## config.mk

```make
export PLATFORM = asap7
export DESIGN_NAME = rtc_reg_bank
export DESIGN_NICKNAME = d
export VERILOG_FILES = /design/src/rtl/rtc_pkg.sv /design/src/rtl/rtc_bcd_reg.sv /design/src/rtl/rtc_reg_bank.sv
export SDC_FILE = /design/constraint.sdc
export NUM_CORES = 1
export LEC_CHECK = 0
export ABC_AREA = 1
export ABC_CLOCK_PERIOD_IN_PS = 275
export BUFFER_PORTS_ARGS = -buffer_cell BUFx3_ASAP7_75t_R
export CAP_MARGIN = 0
export CORE_MARGIN = 1.2
export CORE_UTILIZATION = 55
export CORNER = BC
export CTS_CLUSTER_SIZE = 10
export DETAILED_ROUTE_END_ITERATION = 6
export GPL_ROUTABILITY_DRIVEN = 0
export PLACE_DENSITY = 0.8
export REMOVE_ABC_BUFFERS = 1
export SYNTH_ARGS = -nofsm -noshare
export SYNTH_HDL_FRONTEND = slang
export SYNTH_SLANG_ARGS = --single-unit
```

## constraint.sdc

```tcl
# times in ps, capacitances in fF
create_clock -name CLK -period 275 [get_ports CLK]
set_input_delay 13.75 -clock CLK [delete_from_list [all_inputs] [get_ports CLK]]
set_output_delay 13.75 -clock CLK [all_outputs]
set_load 3 [all_outputs]
```

## src/rtl/rtc_pkg.sv

```systemverilog
// rtc_pkg: shared constants and helpers for the RTC register bank.
//   - default RTC addresses and BCD limits for year/month/day/hour/minute/
//     second and the three timer registers
//   - control register addresses and values
//   - BCD increment/decrement with wrap, and a BCD range check
package rtc_pkg;

  typedef logic [7:0] bcd_t;

  // RTC addresses
  localparam bcd_t ADDR_TMR0   = 8'h41;
  localparam bcd_t ADDR_TMR1   = 8'h42;
  localparam bcd_t ADDR_TMR2   = 8'h43;
  localparam bcd_t ADDR_SEC    = 8'h21;
  localparam bcd_t ADDR_MINUTE = 8'h22;
  localparam bcd_t ADDR_HOUR   = 8'h23;
  localparam bcd_t ADDR_DAY    = 8'h24;
  localparam bcd_t ADDR_MONTH  = 8'h25;
  localparam bcd_t ADDR_YEAR   = 8'h26;

  // BCD limits
  localparam bcd_t LIM_TMR_MIN   = 8'h00, LIM_TMR_MAX   = 8'h99;
  localparam bcd_t LIM_SEC_MIN   = 8'h00, LIM_SEC_MAX   = 8'h59;
  localparam bcd_t LIM_MINUTE_MIN = 8'h00, LIM_MINUTE_MAX = 8'h59;
  localparam bcd_t LIM_HOUR_MIN  = 8'h00, LIM_HOUR_MAX  = 8'h23;
  localparam bcd_t LIM_DAY_MIN   = 8'h01, LIM_DAY_MAX   = 8'h31;
  localparam bcd_t LIM_MONTH_MIN = 8'h01, LIM_MONTH_MAX = 8'h12;
  localparam bcd_t LIM_YEAR_MIN  = 8'h00, LIM_YEAR_MAX  = 8'h99;

  // Default 9-entry tables, entry 0 in the least significant byte
  localparam logic [71:0] DEF_REG_ADDRS = {ADDR_TMR0, ADDR_TMR1, ADDR_TMR2,
                                           ADDR_SEC, ADDR_MINUTE, ADDR_HOUR,
                                           ADDR_DAY, ADDR_MONTH, ADDR_YEAR};
  localparam logic [71:0] DEF_REG_MIN = {LIM_TMR_MIN, LIM_TMR_MIN, LIM_TMR_MIN,
                                         LIM_SEC_MIN, LIM_MINUTE_MIN, LIM_HOUR_MIN,
                                         LIM_DAY_MIN, LIM_MONTH_MIN, LIM_YEAR_MIN};
  localparam logic [71:0] DEF_REG_MAX = {LIM_TMR_MAX, LIM_TMR_MAX, LIM_TMR_MAX,
                                         LIM_SEC_MAX, LIM_MINUTE_MAX, LIM_HOUR_MAX,
                                         LIM_DAY_MAX, LIM_MONTH_MAX, LIM_YEAR_MAX};

  // Control registers
  localparam bcd_t RTC_CTRL0_ADDR  = 8'h00;
  localparam bcd_t RTC_CTRL0_VAL   = 8'h04;
  localparam bcd_t RTC_CTRL2_ADDR  = 8'h02;
  localparam bcd_t RTC_CTRL2_FIRST = 8'h10;
  localparam bcd_t RTC_CTRL2_NEXT  = 8'h00;

  function automatic bcd_t bcd_inc(input bcd_t v, input bcd_t mn, input bcd_t mx);
    if (v == mx)             return mn;
    else if (v[3:0] == 4'h9) return {v[7:4] + 4'h1, 4'h0};
    else                     return {v[7:4], v[3:0] + 4'h1};
  endfunction

  function automatic bcd_t bcd_dec(input bcd_t v, input bcd_t mn, input bcd_t mx);
    if (v == mn)             return mx;
    else if (v[3:0] == 4'h0) return {v[7:4] - 4'h1, 4'h9};
    else                     return {v[7:4], v[3:0] - 4'h1};
  endfunction

  function automatic logic bcd_in_range(input bcd_t v, input bcd_t mn, input bcd_t mx);
    return (v[7:4] <= 4'h9) && (v[3:0] <= 4'h9) && (v >= mn) && (v <= mx);
  endfunction

endpackage

```

## src/rtl/rtc_bcd_reg.sv

```systemverilog
// rtc_bcd_reg: one BCD time/timer register with wrap-around step and capture.
//   CLK, RST        clock, async active-high reset (value resets to MIN)
//   step_up/step_dn one-cycle step requests (both set: no change)
//   capture, data   load data from the RTC read path
//   cap_err         (RTC_RANGE_CHECK_EN only) captured data was invalid
//   value           current register value
// Macro RTC_RANGE_CHECK_EN: invalid captures load MIN and flag cap_err.
module rtc_bcd_reg
  import rtc_pkg::*;
#(
  parameter bcd_t MIN = 8'h00,
  parameter bcd_t MAX = 8'h99
) (
  input  logic CLK,
  input  logic RST,
  input  logic step_up,
  input  logic step_dn,
  input  logic capture,
  input  bcd_t data,
`ifdef RTC_RANGE_CHECK_EN
  output logic cap_err,
`endif
  output bcd_t value
);

  bcd_t value_q, value_d;

  // A step takes priority over a capture in the same cycle.
  always_comb begin
    value_d = value_q;
`ifdef RTC_RANGE_CHECK_EN
    cap_err = 1'b0;
`endif
    if (step_up && !step_dn) begin
      value_d = bcd_inc(value_q, MIN, MAX);
    end else if (step_dn && !step_up) begin
      value_d = bcd_dec(value_q, MIN, MAX);
    end else if (capture) begin
`ifdef RTC_RANGE_CHECK_EN
      if (bcd_in_range(data, MIN, MAX)) begin
        value_d = data;
      end else begin
        value_d = MIN;
        cap_err = 1'b1;
      end
`else
      value_d = data;
`endif
    end
  end

  always_ff @(posedge CLK or posedge RST) begin
    if (RST) value_q <= MIN;
    else     value_q <= value_d;
  end

  assign value = value_q;

endmodule

```

## src/rtl/rtc_reg_bank.sv

```systemverilog
// rtc_reg_bank: BCD register bank between the RTC bus sequencer and display.
//   CLK, RST                 clock, async active-high reset
//   ADDR_PH/RD_PH/WR_PH      bus phase flags; ADDR_IN current RTC address
//   BUS_IN / BUS_OUT, BUS_OE sampled bus data / byte to drive and its enable
//   EDIT_EN, SEL, UP, DOWN   user edit of register SEL (level UP/DOWN)
//   REG_FLAT                 all register values, entry i at [8i+7:8i]
//   WB_REQ, WB_ADDR, WB_ACK  write-back of edited (dirty) registers
//   ERR                      sticky capture range error
// Macro RTC_RANGE_CHECK_EN enables capture range checking and ERR.
module rtc_reg_bank
  import rtc_pkg::*;
#(
  parameter int unsigned           NUM_REGS    = 9,
  parameter int unsigned           IDX_W       = 4,
  parameter logic [NUM_REGS*8-1:0] REG_ADDRS   = DEF_REG_ADDRS,
  parameter logic [NUM_REGS*8-1:0] REG_MIN     = DEF_REG_MIN,
  parameter logic [NUM_REGS*8-1:0] REG_MAX     = DEF_REG_MAX,
  parameter bcd_t                  CTRL0_ADDR  = RTC_CTRL0_ADDR,
  parameter bcd_t                  CTRL0_VAL   = RTC_CTRL0_VAL,
  parameter bcd_t                  CTRL2_ADDR  = RTC_CTRL2_ADDR,
  parameter bcd_t                  CTRL2_FIRST = RTC_CTRL2_FIRST,
  parameter bcd_t                  CTRL2_NEXT  = RTC_CTRL2_NEXT
) (
  input  logic                  CLK,
  input  logic                  RST,
  input  logic                  ADDR_PH,
  input  logic                  RD_PH,
  input  logic                  WR_PH,
  input  logic [7:0]            ADDR_IN,
  input  logic [7:0]            BUS_IN,
  output logic [7:0]            BUS_OUT,
  output logic                  BUS_OE,
  input  logic                  EDIT_EN,
  input  logic [IDX_W-1:0]      SEL,
  input  logic                  UP,
  input  logic                  DOWN,
  output logic [NUM_REGS*8-1:0] REG_FLAT,
  output logic                  WB_REQ,
  output logic [7:0]            WB_ADDR,
  input  logic                  WB_ACK,
  output logic                  ERR
);

  logic                up_s1_q, up_s2_q, dn_s1_q, dn_s2_q;
  logic [NUM_REGS-1:0] dirty_q, dirty_d;
  logic                init_q, init_d;
  bcd_t                data_q, data_d;

  logic                up_pulse, dn_pulse, sel_ok, step_ok, wb_found;
  logic [NUM_REGS-1:0] sel_hit, cap_en, step_up_v, step_dn_v, wb_hit;
  bcd_t                wb_addr;

  // Two-stage edge detect: the pulse is live in the cycle after UP/DOWN is
  // first sampled, so the register moves on the second edge.
  always_comb begin
    up_pulse = up_s1_q & ~up_s2_q;
    dn_pulse = dn_s1_q & ~dn_s2_q;
    sel_ok   = EDIT_EN && (32'(SEL) < NUM_REGS);
    step_ok  = sel_ok && (up_pulse ^ dn_pulse);
    for (int unsigned i = 0; i < NUM_REGS; i++) begin
      sel_hit[i]   = sel_ok && (32'(SEL) == i);
      step_up_v[i] = step_ok && sel_hit[i] && up_pulse;
      step_dn_v[i] = step_ok && sel_hit[i] && dn_pulse;
      // An edited register that is still pending write-back ignores reads.
      cap_en[i]    = RD_PH && (ADDR_IN == REG_ADDRS[8*i +: 8]) &&
                     !(sel_hit[i] && dirty_q[i]);
    end
  end

  // Lowest-index dirty register
  always_comb begin
    wb_found = 1'b0;
    wb_hit   = '0;
    wb_addr  = '0;
    for (int unsigned i = 0; i < NUM_REGS; i++) begin
      if (dirty_q[i] && !wb_found) begin
        wb_found  = 1'b1;
        wb_hit[i] = 1'b1;
        wb_addr   = REG_ADDRS[8*i +: 8];
      end
    end
  end

  // Ack clears first, then a same-cycle step re-sets: the edit wins.
  always_comb begin
    dirty_d = dirty_q;
    if (WB_ACK)  dirty_d = dirty_d & ~wb_hit;
    if (step_ok) dirty_d = dirty_d | sel_hit;
  end

  always_comb begin
    init_d = init_q | (ADDR_IN == CTRL2_ADDR);
    data_d = 8'hFF;
    if (ADDR_IN == CTRL0_ADDR)      data_d = CTRL0_VAL;
    else if (ADDR_IN == CTRL2_ADDR) data_d = init_q ? CTRL2_NEXT : CTRL2_FIRST;
    for (int unsigned i = 0; i < NUM_REGS; i++) begin
      if (ADDR_IN == REG_ADDRS[8*i +: 8]) data_d = REG_FLAT[8*i +: 8];
    end
  end

  always_ff @(posedge CLK or posedge RST) begin
    if (RST) begin
      up_s1_q <= 1'b0;
      up_s2_q <= 1'b0;
      dn_s1_q <= 1'b0;
      dn_s2_q <= 1'b0;
      dirty_q <= '0;
      init_q  <= 1'b0;
      data_q  <= 8'hFF;
    end else begin
      up_s1_q <= UP;
      up_s2_q <= up_s1_q;
      dn_s1_q <= DOWN;
      dn_s2_q <= dn_s1_q;
      dirty_q <= dirty_d;
      init_q  <= init_d;
      data_q  <= data_d;
    end
  end

`ifdef RTC_RANGE_CHECK_EN
  logic [NUM_REGS-1:0] cap_err;
  logic                err_q, err_d;

  always_comb err_d = err_q | (|cap_err);

  always_ff @(posedge CLK or posedge RST) begin
    if (RST) err_q <= 1'b0;
    else     err_q <= err_d;
  end

  assign ERR = err_q;
`else
  assign ERR = 1'b0;
`endif

  for (genvar g = 0; g < NUM_REGS; g++) begin : g_reg
    rtc_bcd_reg #(
      .MIN (REG_MIN[8*g +: 8]),
      .MAX (REG_MAX[8*g +: 8])
    ) u_reg (
      .CLK     (CLK),
      .RST     (RST),
      .step_up (step_up_v[g]),
      .step_dn (step_dn_v[g]),
      .capture (cap_en[g]),
      .data    (BUS_IN),
`ifdef RTC_RANGE_CHECK_EN
      .cap_err (cap_err[g]),
`endif
      .value   (REG_FLAT[8*g +: 8])
    );
  end

  assign WB_REQ  = |dirty_q;
  assign WB_ADDR = wb_addr;
  assign BUS_OUT = ADDR_PH ? ADDR_IN : data_q;
  assign BUS_OE  = ADDR_PH | WR_PH;

endmodule

```

---- After elaboration in Yosys (flattened, before gate mapping) ----
Index checks and enable logic that the tools add are counted.
word-level totals
  flip-flop bits (word level) ............. 94
  input port bits ......................... 29
  word-level logic and storage cells ...... 394
operators by class
  add/sub/neg operators ................... 36
  magnitude comparators ................... 1
  equality and inequality tests ........... 56
  multiplexer cells ....................... 103
  bitwise logic cells ..................... 10
  reductions and logical operators ........ 163
operators with widths
  operator             count
  $mux 8               83
  $logic_and 1x1->1    91
  $add 4x1->4 const B  18
  $sub 4x1->4 const B  18
  $eq 8x6->1 const B   8
  $logic_not 8->1      8
  $eq 4x4->1 const B   10
  $eq 8x7->1 const B   5
  $logic_not 4->1      10
  $ne 4x3->1 const B   9
  $logic_not 1->1      35
  $eq 8x8->1 const B   4
  $ne 3x3->1 const B   9
  $reduce_and 3->1     9
  $reduce_bool 3->1    9
  $mux 9               2
  $eq 4x3->1 const B   4
  $eq 8x1->1 const B   2
  $mux 1               16
  $and 9x9->9          1
  $not 9->9            1
  $or 9x9->9           1
  $reduce_or 9->1      1
  $eq 4x2->1 const B   2
  other kinds (10)     13

---- Logic depth before layout (Yosys ltp) ----
Gate-level depths: netlist (run 1).
  word-level depth ........................ 30
  gate-level depth with buffers ........... 13
  mapped depth without buffers ............ 12

---- Modules after synthesis ----
From an unflattened synthesis (run 1), not the netlist that was laid out.
second synthesis, totals
  cell total of the unflattened synthesis .. 1,366
  area, all modules ....................... 157.158 sq um
modules (own cells, without submodules)
  module                            instances  cells each  area each (sq um)  sequential area each (sq um)
  rtc_bcd_reg (g_reg[0].u_reg ...)  4          111         12.816             3.033
  rtc_reg_bank                      1          320         35.721             8.340
  rtc_bcd_reg (g_reg[4].u_reg ...)  2          114         13.399             3.033
  rtc_bcd_reg (g_reg[3].u_reg)      1          127         14.624             3.033
  rtc_bcd_reg (g_reg[2].u_reg)      1          125         14.551             3.033
  rtc_bcd_reg (g_reg[1].u_reg)      1          122         14.201             3.033

---- Worst setup path before layout (run 1) ----
OpenSTA, ideal clock, no wires.
  path type ............................... register to register
  from .................................... register up_s1_q
  to ...................................... register g_reg[3].u_reg.value_q[7]
  data arrival time ....................... 213.9 ps
  data required time ...................... 260.0 ps
  setup slack ............................. 46.0 ps
  stages on the path, launching flop included .. 12
  path buffers ............................ 0
  cells stage by stage .................... DFFASRHQNx1 -> INVx4 -> NAND2x2 -> AO21x2 -> NAND2x2 -> NAND2x2 -> INVx5 -> AOI21x1 -> NOR2x2 -> INVx3 -> NAND2x1 -> OAI21x1
on the way
  longest elaborated chain between the ends .. 9
RTL lines
  element                                                      RTL line                                text
  start: declaration                                           rtc_reg_bank.sv:44                      logic up_s1_q, up_s2_q, dn_s1_q, dn_s2_q;
  start signal: assignment                                     rtc_reg_bank.sv:103                     up_s1_q <= 1'b0;
  start signal: assignment                                     rtc_reg_bank.sv:111                     up_s1_q <= UP;
  $and 1x1->1 (*)                                              rtc_reg_bank.sv:56                      up_pulse = up_s1_q & ~up_s2_q;
  $xor 1x1->1                                                  rtc_reg_bank.sv:59                      step_ok = sel_ok && (up_pulse ^ dn_pulse);
  $logic_and 1x1->1                                            rtc_reg_bank.sv:59
  $logic_and 1x1->1                                            rtc_reg_bank.sv:62, rtc_reg_bank.sv:63
  $logic_and 1x1->1 (on tied branches)                         rtc_reg_bank.sv:62, rtc_reg_bank.sv:63
  $logic_not 1->1 (on tied branches)                           rtc_bcd_reg.sv:36, rtc_bcd_reg.sv:34
  $logic_and 1x1->1 (on tied branches)                         rtc_bcd_reg.sv:36, rtc_bcd_reg.sv:34
  $ne 4x3->1 (no line) (tied with other cells)                 --
  $reduce_and 3->1 (no line) / $mux 8 (equally long branches)  --
  end signal: assignment                                       rtc_bcd_reg.sv:54                       else value_q <= value_d;
  end: declaration                                             rtc_bcd_reg.sv:26                       bcd_t value_q, value_d;
Every way passes the cells marked *; elsewhere a longest branch is shown, timed or not.
A chain may end at the register's enable or synchronous reset.

---- Worst setup path in the final report (run 1) ----
  from .................................... register up_s1_q
  to ...................................... register g_reg[8].u_reg.value_q[4]
on the way
  longest elaborated chain between the ends .. 9
RTL lines
  element                                                      RTL line
  $and 1x1->1 (*)                                              rtc_reg_bank.sv:56
  $xor 1x1->1                                                  rtc_reg_bank.sv:59
  $logic_and 1x1->1                                            rtc_reg_bank.sv:59
  $logic_and 1x1->1                                            rtc_reg_bank.sv:62, rtc_reg_bank.sv:63
  $logic_and 1x1->1 (on tied branches)                         rtc_reg_bank.sv:62, rtc_reg_bank.sv:63
  $logic_not 1->1 (on tied branches)                           rtc_bcd_reg.sv:36, rtc_bcd_reg.sv:34
  $logic_and 1x1->1 (on tied branches)                         rtc_bcd_reg.sv:36, rtc_bcd_reg.sv:34
  $ne 4x3->1 (no line) (tied with other cells)                 --
  $reduce_and 3->1 (no line) / $mux 8 (equally long branches)  --
  end signal: assignment                                       rtc_bcd_reg.sv:54
  end: declaration                                             rtc_bcd_reg.sv:26
Marks and branches as above.

==> summary.md, run 1 <==
| Metric | Value |
|---|---|
| Root Buffer | `BUFx4` |
| Width of the die | `approximately 18 µm` |
| FF+latch count, synth | `94` |
| Synthesized area | `between 100 and 150 µm²` |
| Pwr Total | `2.27 mW` |
| Row cnt | `58` |
| Final setup fails | `0` |
| Crit share post-route | `0.935` |
| Clock power share | `0.142` |
| Iter 0 DRT Violations | `175` |
| Clock buffer count from CTS | `9` |
| Avg Vias per Cell | `7.37` |
| Initial core utilization | `0.561` |
| Ranking of synthesized cells by area | `DFFASRHQNx1, NAND2x1, NOR2x1` |
| CP Max Fanout | `8` |
| Outcome | `completed` |
| Achievable clock frequency | `3890 MHz` |
| Unique masters post-synth | `41` |
| Post-Syn Area per Cell | `0.115 µm²` |
| CP Data Required Time | `a little over 300 ps` |
| # diodes | `0` |
| Clock slew at reported path FFs | `22 ps` |
| Vias in the first global route | `10,200` |
| Count leader, synth | `NAND2x1` |
| Clock skew | `~4.5 ps` |
| WL M2 | `1.14 mm` |
| IO Pins | `120` |
| Post-CTS sizing | `0` |
| Layout area overhead | `14.2%` |
| Worst-path cell chain | `INVx4 > NAND2x2 > AO21x2 > INVx1 > BUFx3 > NAND2x1 > NOR2x1 > NOR2x1 > NAND2x2 > NAND2x1 > OAI21x1` |
| Synth cell count leaders | `NAND2x1, INVx1, NOR2x1, DFFASRHQNx1, OAI21x1` |
| Post-CTS setup buffer count | `0` |
| P_int | `between 1 and 1.5 mW` |
| Grt total ovfl | `0` |
| Sink Count | `94` |
| Max stage delay on crit path | `50 ps` |
| Setup TNS | `0 ps` |
| Final HPWL DP | `around 2.8 mm` |
| Critical path data arrival time | `294 ps` |
| Synth warn | `1` |
| Worst slew pin tran | `147 ps` |
| CP top delay family | `simple AND/OR/NAND/NOR gates` |
| # DRC | `0` |
| Slowest-stage cell, CP | `DFFASRHQNx1` |
| HP Class | `primary input to register` |
| Post-synth top flop | `DFFASRHQNx1` |
| Htree depth | `3` |
| DRT Wirelength | `3.42 mm` |
| Crit path buffers/inverters | `3` |
| Max_slew headroom | `0.542` |
| CP Capture Type | `register` |
| Pins Over Slew Limit | `0` |
| Die area | `335 µm²` |
| First-pass GRT wire length | `5.34 mm` |
| Sequential area share after synthesis | `0.256` |
| Syn Inst Count | `1,206` |
| DR vias | `11,400` |
| Area share of the leading cell type in the synthesized netlist | `0.256` |
| Hold Buf Count CTS | `30` |
| M3 wire len | `approximately 1.8 mm` |
| RSZ-0062 raised after global routing | `no` |
| Startpoint types | `register` |
| # port buffers | `115` |
| Largest net degree at the start of global routing | `36` |
| CTS Buffer Depth | `2` |
| Fraction of layout cells with a size suffix above 1 | `0.253` |
| DRT Pass-1 Iters | `4` |
| Clk Latency, worst-skew pair | `~52 ps` |
| M4 WL post-DR | `437 µm` |
| Minimum clock period | `roughly 260 ps` |
| Worst vdd ir | `5.41 mV` |
| Synth area leader | `DFFASRHQNx1` |
| Comb power frac | `0.536` |
| CP Class | `register to register` |
| Final nets | `around 1,500` |
| Tot GR Track Use | `0.122` |
| CORE AREA | `248 µm²` |
| Async SR Flop Fraction | `1.00` |
| Die Span Y | `18.3 µm` |
| Pwr dens | `14,300 nW/µm²` |
| Share of power burned in registers | `0.323` |
| Maxcap violations | `0` |
| WL/cell | `2.20 µm` |
| LEAKAGE | `95.1 nW` |
| P_sw | `a little over 1 mW` |
| CTS tree | `done` |
| Final Hold Vio Count | `0` |
| Sw Share | `0.453` |
| DRT antenna net count | `0` |
## registers in the layout, summed over array words and instances, names as in the netlist
signal	count
data_q	8
dirty_q	9
dn_s1_q	1
dn_s2_q	1
g.u_reg.value	72
init_q	1
up_s1_q	1
up_s2_q	1
## kinds of logic (layout without fill, tap and decap cells)
kind of cell    Yosys count  count (layout)  synth area share
xor+xnor                 38              38            0.0438
compound gates          337             337             0.271
buf+inv                 214             349            0.0794
simple gates            521             521             0.349
flops                    94              94             0.256
other cells               2              98          0.000629
## worst paths after layout
kind                                   start                                   to  slack [ps]  cells after the start
max                        up_s1_q$_DFF_PP0_  g_reg[8].u_reg.value[4]$_DFFE_PP0P_          18                     11
min                                BUS_IN[7]  g_reg[6].u_reg.value[7]$_DFFE_PP0P_           3                      4
max reg2reg                up_s1_q$_DFF_PP0_  g_reg[8].u_reg.value[4]$_DFFE_PP0P_          18                     11
min reg2reg                dn_s1_q$_DFF_PP0_                    dn_s2_q$_DFF_PP0_          37                      1
max in group asynchronous                RST  g_reg[2].u_reg.value[2]$_DFFE_PP0P_         171                      5
min in group asynchronous                RST  g_reg[1].u_reg.value[2]$_DFFE_PP0P_          10                      4
## power by group through the flow
stage	Combinational (mW)	Sequential [mW]	Clock, mW
4_1_cts	1.21	0.729	0.324
3_3_place_gp	1.19	0.741	0
2_1_floorplan	0.935	0.718	0
3_5_place_dp	1.20	0.742	0
5_1_grt	1.27	0.740	0.337
6_report	1.21	0.732	0.321
## cell type report
type | count | area (µm²)
clock buffer | 12 | 1.40
tap | 116 | 3.38
timing repair buffer | 157 | 13.4
fill | 1403 | 89.1
clock inverter | 4 | 0.335
multi-input combinational | 896 | 92.2
inverter | 176 | 8.03
tie | 98 | 4.29
sequential | 94 | 35.6
## placed cells by master (no fill, tap or decap), types with 55 or more instances in the layout
cell | synthesis | final
TIEHIx1 | 1 | 94
AND2x2 | 55 | 55
INVx1 | 161 | 160
OAI21x1 | 90 | 90
AOI21x1 | 72 | 72
BUFx3 | 4 | 125
AO21x1 | 89 | 89
NAND2x1 | 180 | 180
NOR2x1 | 151 | 151
DFFASRHQNx1 | 94 | 94
## worst reg2reg max path, stage by stage (launching register included)
cell and delay [ps]:
DFFASRHQNx1 50, INVx4 10, NAND2x2 10, AO21x2 26, INVx1 21, BUFx3 24
NAND2x1 23, NOR2x1 20, NOR2x1 17, NAND2x2 23, NAND2x1 14, OAI21x1 7
## stage by stage
| stage | hold slack (ps) | std cells | utilization | cell area [µm²] | worst slack, ps |
|---|---|---|---|---|---|
| 2_1_floorplan | 3.78 | 1264 | - | 140 | 4.91 |
| 3_3_place_gp | 14.5 | 1507 | 0.625 | 155 | 29.1 |
| 3_5_place_dp | 14.5 | 1507 | 0.625 | 155 | 24.9 |
| 4_1_cts | 0.849 | 1553 | 0.641 | 159 | 22.1 |
| 5_1_grt | 1.42 | 1553 | 0.641 | 159 | 12.4 |
| 6_report | 2.86 | 1553 | 0.641 | 159 | 17.8 |
## routing by layer
metal | share of wire | track usage | vias to the layer above
M3 | 0.52 | 0.260 | 887
M5 | 0.022 | 0.0239 | 0
M6 | 0 | 0 | 0
M2 | 0.33 | 0.281 | 6173
M1 | - | - | 4290
M4 | 0.13 | 0.0269 | 90
M7 | 0 | 0 | -
(Power assumes the default switching activity.)
==> run 2, diff against run 1 <==
--- a/config.mk
+++ b/config.mk
@@ -16,6 +16,7 @@
 export DETAILED_ROUTE_END_ITERATION = 6
 export GPL_ROUTABILITY_DRIVEN = 0
 export PLACE_DENSITY = 0.8
+export RECOVER_POWER = 100
 export REMOVE_ABC_BUFFERS = 1
 export SYNTH_ARGS = -nofsm -noshare
 export SYNTH_HDL_FRONTEND = slang
==> summary.md, run 2 (same netlist as run 1, synthesis figures left out) <==
| Metric | Value |
|---|---|
| Largest net degree at the start of global routing | `36 (unchanged)` |
| LEAKAGE | `92.0 nW (-3.3%)` |
| Crit share post-route | `0.964 (+0.0287)` |
| Max stage delay on crit path | `50 ps (about the same)` |
| Crit path buffers/inverters | `1 (-2)` |
| First-pass GRT wire length | `5.34 mm (unchanged)` |
| Clock buffer count from CTS | `9 (unchanged)` |
| # port buffers | `115 (unchanged)` |
| Post-CTS setup buffer count | `0 (unchanged)` |
| Clock slew at reported path FFs | `22 ps (about the same)` |
| Placed cell area | `155 µm² (unchanged)` |
| # DRC | `0 (unchanged)` |
| Startpoint types | `register` |
| CORE AREA | `248 µm² (unchanged)` |
| Clock skew | `4.31 ps (-0.217 ps)` |
| IO Pins | `120 (unchanged)` |
| Die area | `335 µm² (unchanged)` |
| Achievable clock frequency | `3770 MHz (-3.0%)` |
| Commonest non-fill, non-tap cell in the layout | `NAND2x1` |
| CP Capture Type | `register` |
| Post-route cell area | `157 µm² (-1.2%)` |
| Hold EP | `g_reg[6].u_reg.value[7]$_DFFE_PP0P_` |
| Worst setup path start | `up_s1_q$_DFF_PP0_` |
| Final HPWL DP | `2.77 mm (unchanged)` |
| Initial core utilization | `0.561 (unchanged)` |
| Layout area overhead | `12.9%` |
| DR vias | `11,500 (+0.21%)` |
| # diodes | `0 (unchanged)` |
| M3 wire len | `1.78 mm (+0.40%)` |
| Worst min-delay path startpoint | `BUS_IN[7]` |
| WL/cell | `2.21 µm (+0.26%)` |
| Minimum clock period | `265 ps (+7.90 ps)` |
| Outcome | `completed` |
| Pwr Total | `2.22 mW (-2.0%)` |
| Commonest cells after routing, fill and taps aside | `NAND2x1, INVx1, NOR2x1, BUFx2` |
| Sink Count | `94 (unchanged)` |
| CP Max Fanout | `9 (+1)` |
| DRT Pass-1 Iters | `4 (unchanged)` |
| Grt total ovfl | `0 (unchanged)` |
| DRT Wirelength | `3.43 mm (+0.26%)` |
| Tot GR Track Use | `0.122 (unchanged)` |
| Worst-path cell chain | `INVx4 > NAND2x1 > AO21x2 > NAND2x2 > NAND2x1 > NAND2x2 > NAND2x1 > AND2x2 > AOI21x1` |
| Post-CTS sizing | `0 (unchanged)` |
| Pins Over Slew Limit | `0 (unchanged)` |
| R2R setup slack | `10 ps (-8 ps)` |
| CP top delay family | `simple AND/OR/NAND/NOR gates` |
| Htree depth | `3 (unchanged)` |
| Fraction of layout cells with a size suffix above 1 | `0.244 (-0.00835)` |
| Worst slew pin tran | `261 ps (+114 ps)` |
| Critical register-to-register path endpoint | `g_reg[7].u_reg.value[7]$_DFFE_PP0P_` |
| Final setup fails | `0 (unchanged)` |
| Clk Latency, worst-skew pair | `52 ps (about the same)` |
| Critical path data arrival time | `302 ps (+8 ps)` |
| DRT antenna net count | `0 (unchanged)` |
| CTS Buffer Depth | `2 (unchanged)` |
| Worst vdd ir | `5.38 mV (-0.65%)` |
| Root Buffer | `BUFx4` |
| Row cnt | `58 (unchanged)` |
| Slowest-stage cell, CP | `DFFASRHQNx1` |
| Reg2reg path depth | `9 (-2)` |
| CP Class | `register to register` |
| Pwr dens | `14,200 nW/µm² (-0.84%)` |
| Final nets | `1,461 (unchanged)` |
| Most used cell, CP | `NAND2x1` |
| WL M2 | `1.15 mm (+0.53%)` |
| CTS tree | `done` |
| Max reg flops | `72 (unchanged)` |
| Worst r2r src | `up_s1_q$_DFF_PP0_` |
| M4 WL post-DR | `433 µm (-0.92%)` |
| Width of the die | `18.3 µm (unchanged)` |
| RSZ-0062 raised after global routing | `no` |
| Vias in the first global route | `10,200 (unchanged)` |
| Maxcap violations | `0 (unchanged)` |
| Core Util, Final | `0.633 (-0.00753)` |
| Avg Vias per Cell | `7.38 (+0.21%)` |
| Die Span Y | `18.3 µm (unchanged)` |
| Iter 0 DRT Violations | `200 (+14%)` |
| HP Class | `primary input to register` |
| Max_slew headroom | `0.184 (-0.358)` |
| Setup TNS | `0 ps (unchanged)` |
| Final Hold Vio Count | `0 (unchanged)` |
| Hold path depth | `4 (unchanged)` |
| CP Data Required Time | `312 ps (about the same)` |
run 2: cell types whose count changed in the layout (fill, tap and decap cells not counted):
cell     change
BUFx3       -94
BUFx6f       -1
INVx3        -2
INVx2        -5
BUFx2       +95
INVx1        +7
NAND2x2      -5
NAND2x1      +5
run 2: routing by layer:
metal | vias up | global-route usage | share of wire
M1 | 4290 | - | -
M2 | 6250 | 0.281 | 0.33
M3 | 826 | 0.260 | 0.52
M4 | 98 | 0.0269 | 0.13
M5 | 0 | 0.0239 | 0.022
M6 | 0 | 0 | 0
M7 | - | 0 | 0
run 2: worst min-delay path: cells and delay by family:
kind                   cells  cell delay (ps)
buffers and inverters      2               29
AOI/OAI and AO/OA          2               21
run 2: cell type report:
type / count / area [µm²]
clock buffers: 12 / 1.40
clock inverters: 4 / 0.335
fillers: 1456 / 90.9
inverters: 176 / 7.90
multi-input cells: 896 / 91.9
flip-flops and latches: 94 / 35.6
well taps: 116 / 3.38
tie cells: 98 / 4.29
repair buffers: 157 / 12.0
run 2: power breakdown:
group          internal (mW)  total (mW)  switching (mW)
registers              0.556       0.732           0.176
logic                  0.512        1.17           0.657
clock network          0.133       0.321           0.188
total                   1.20        2.22            1.02
run 2: timing repair:
action                     CTS  global route
setup endpoints to repair    0             0
hold buffers                30             0
hold endpoints to repair    53             0
run 2: how the worst max path moves through the flow:
stage	cells past startpoint	slack, ps	to
5_1_grt	13	7	g_reg[3].u_reg.value[7]$_DFFE_PP0P_
3_5_place_dp	11	25	g_reg[8].u_reg.value[4]$_DFFE_PP0P_
3_3_place_gp	11	29	g_reg[8].u_reg.value[5]$_DFFE_PP0P_
2_1_floorplan	1	5	data_q[0]$_DFF_PP1_
6_report	9	10	g_reg[7].u_reg.value[7]$_DFFE_PP0P_
4_1_cts	11	22	g_reg[8].u_reg.value[4]$_DFFE_PP0P_
run 2: stage by stage:
| stage | setup slack [ps] | hold slack, ps | std cells |
|---|---|---|---|
| 5_1_grt | 7.47 | 1.42 | 1553 |
| 3_5_place_dp | 24.9 | 14.5 | 1507 |
| 2_1_floorplan | 4.91 | 3.78 | 1264 |
| 6_report | 9.90 | 2.70 | 1553 |
| 3_3_place_gp | 29.1 | 14.5 | 1507 |
| 4_1_cts | 22.1 | 0.849 | 1553 |
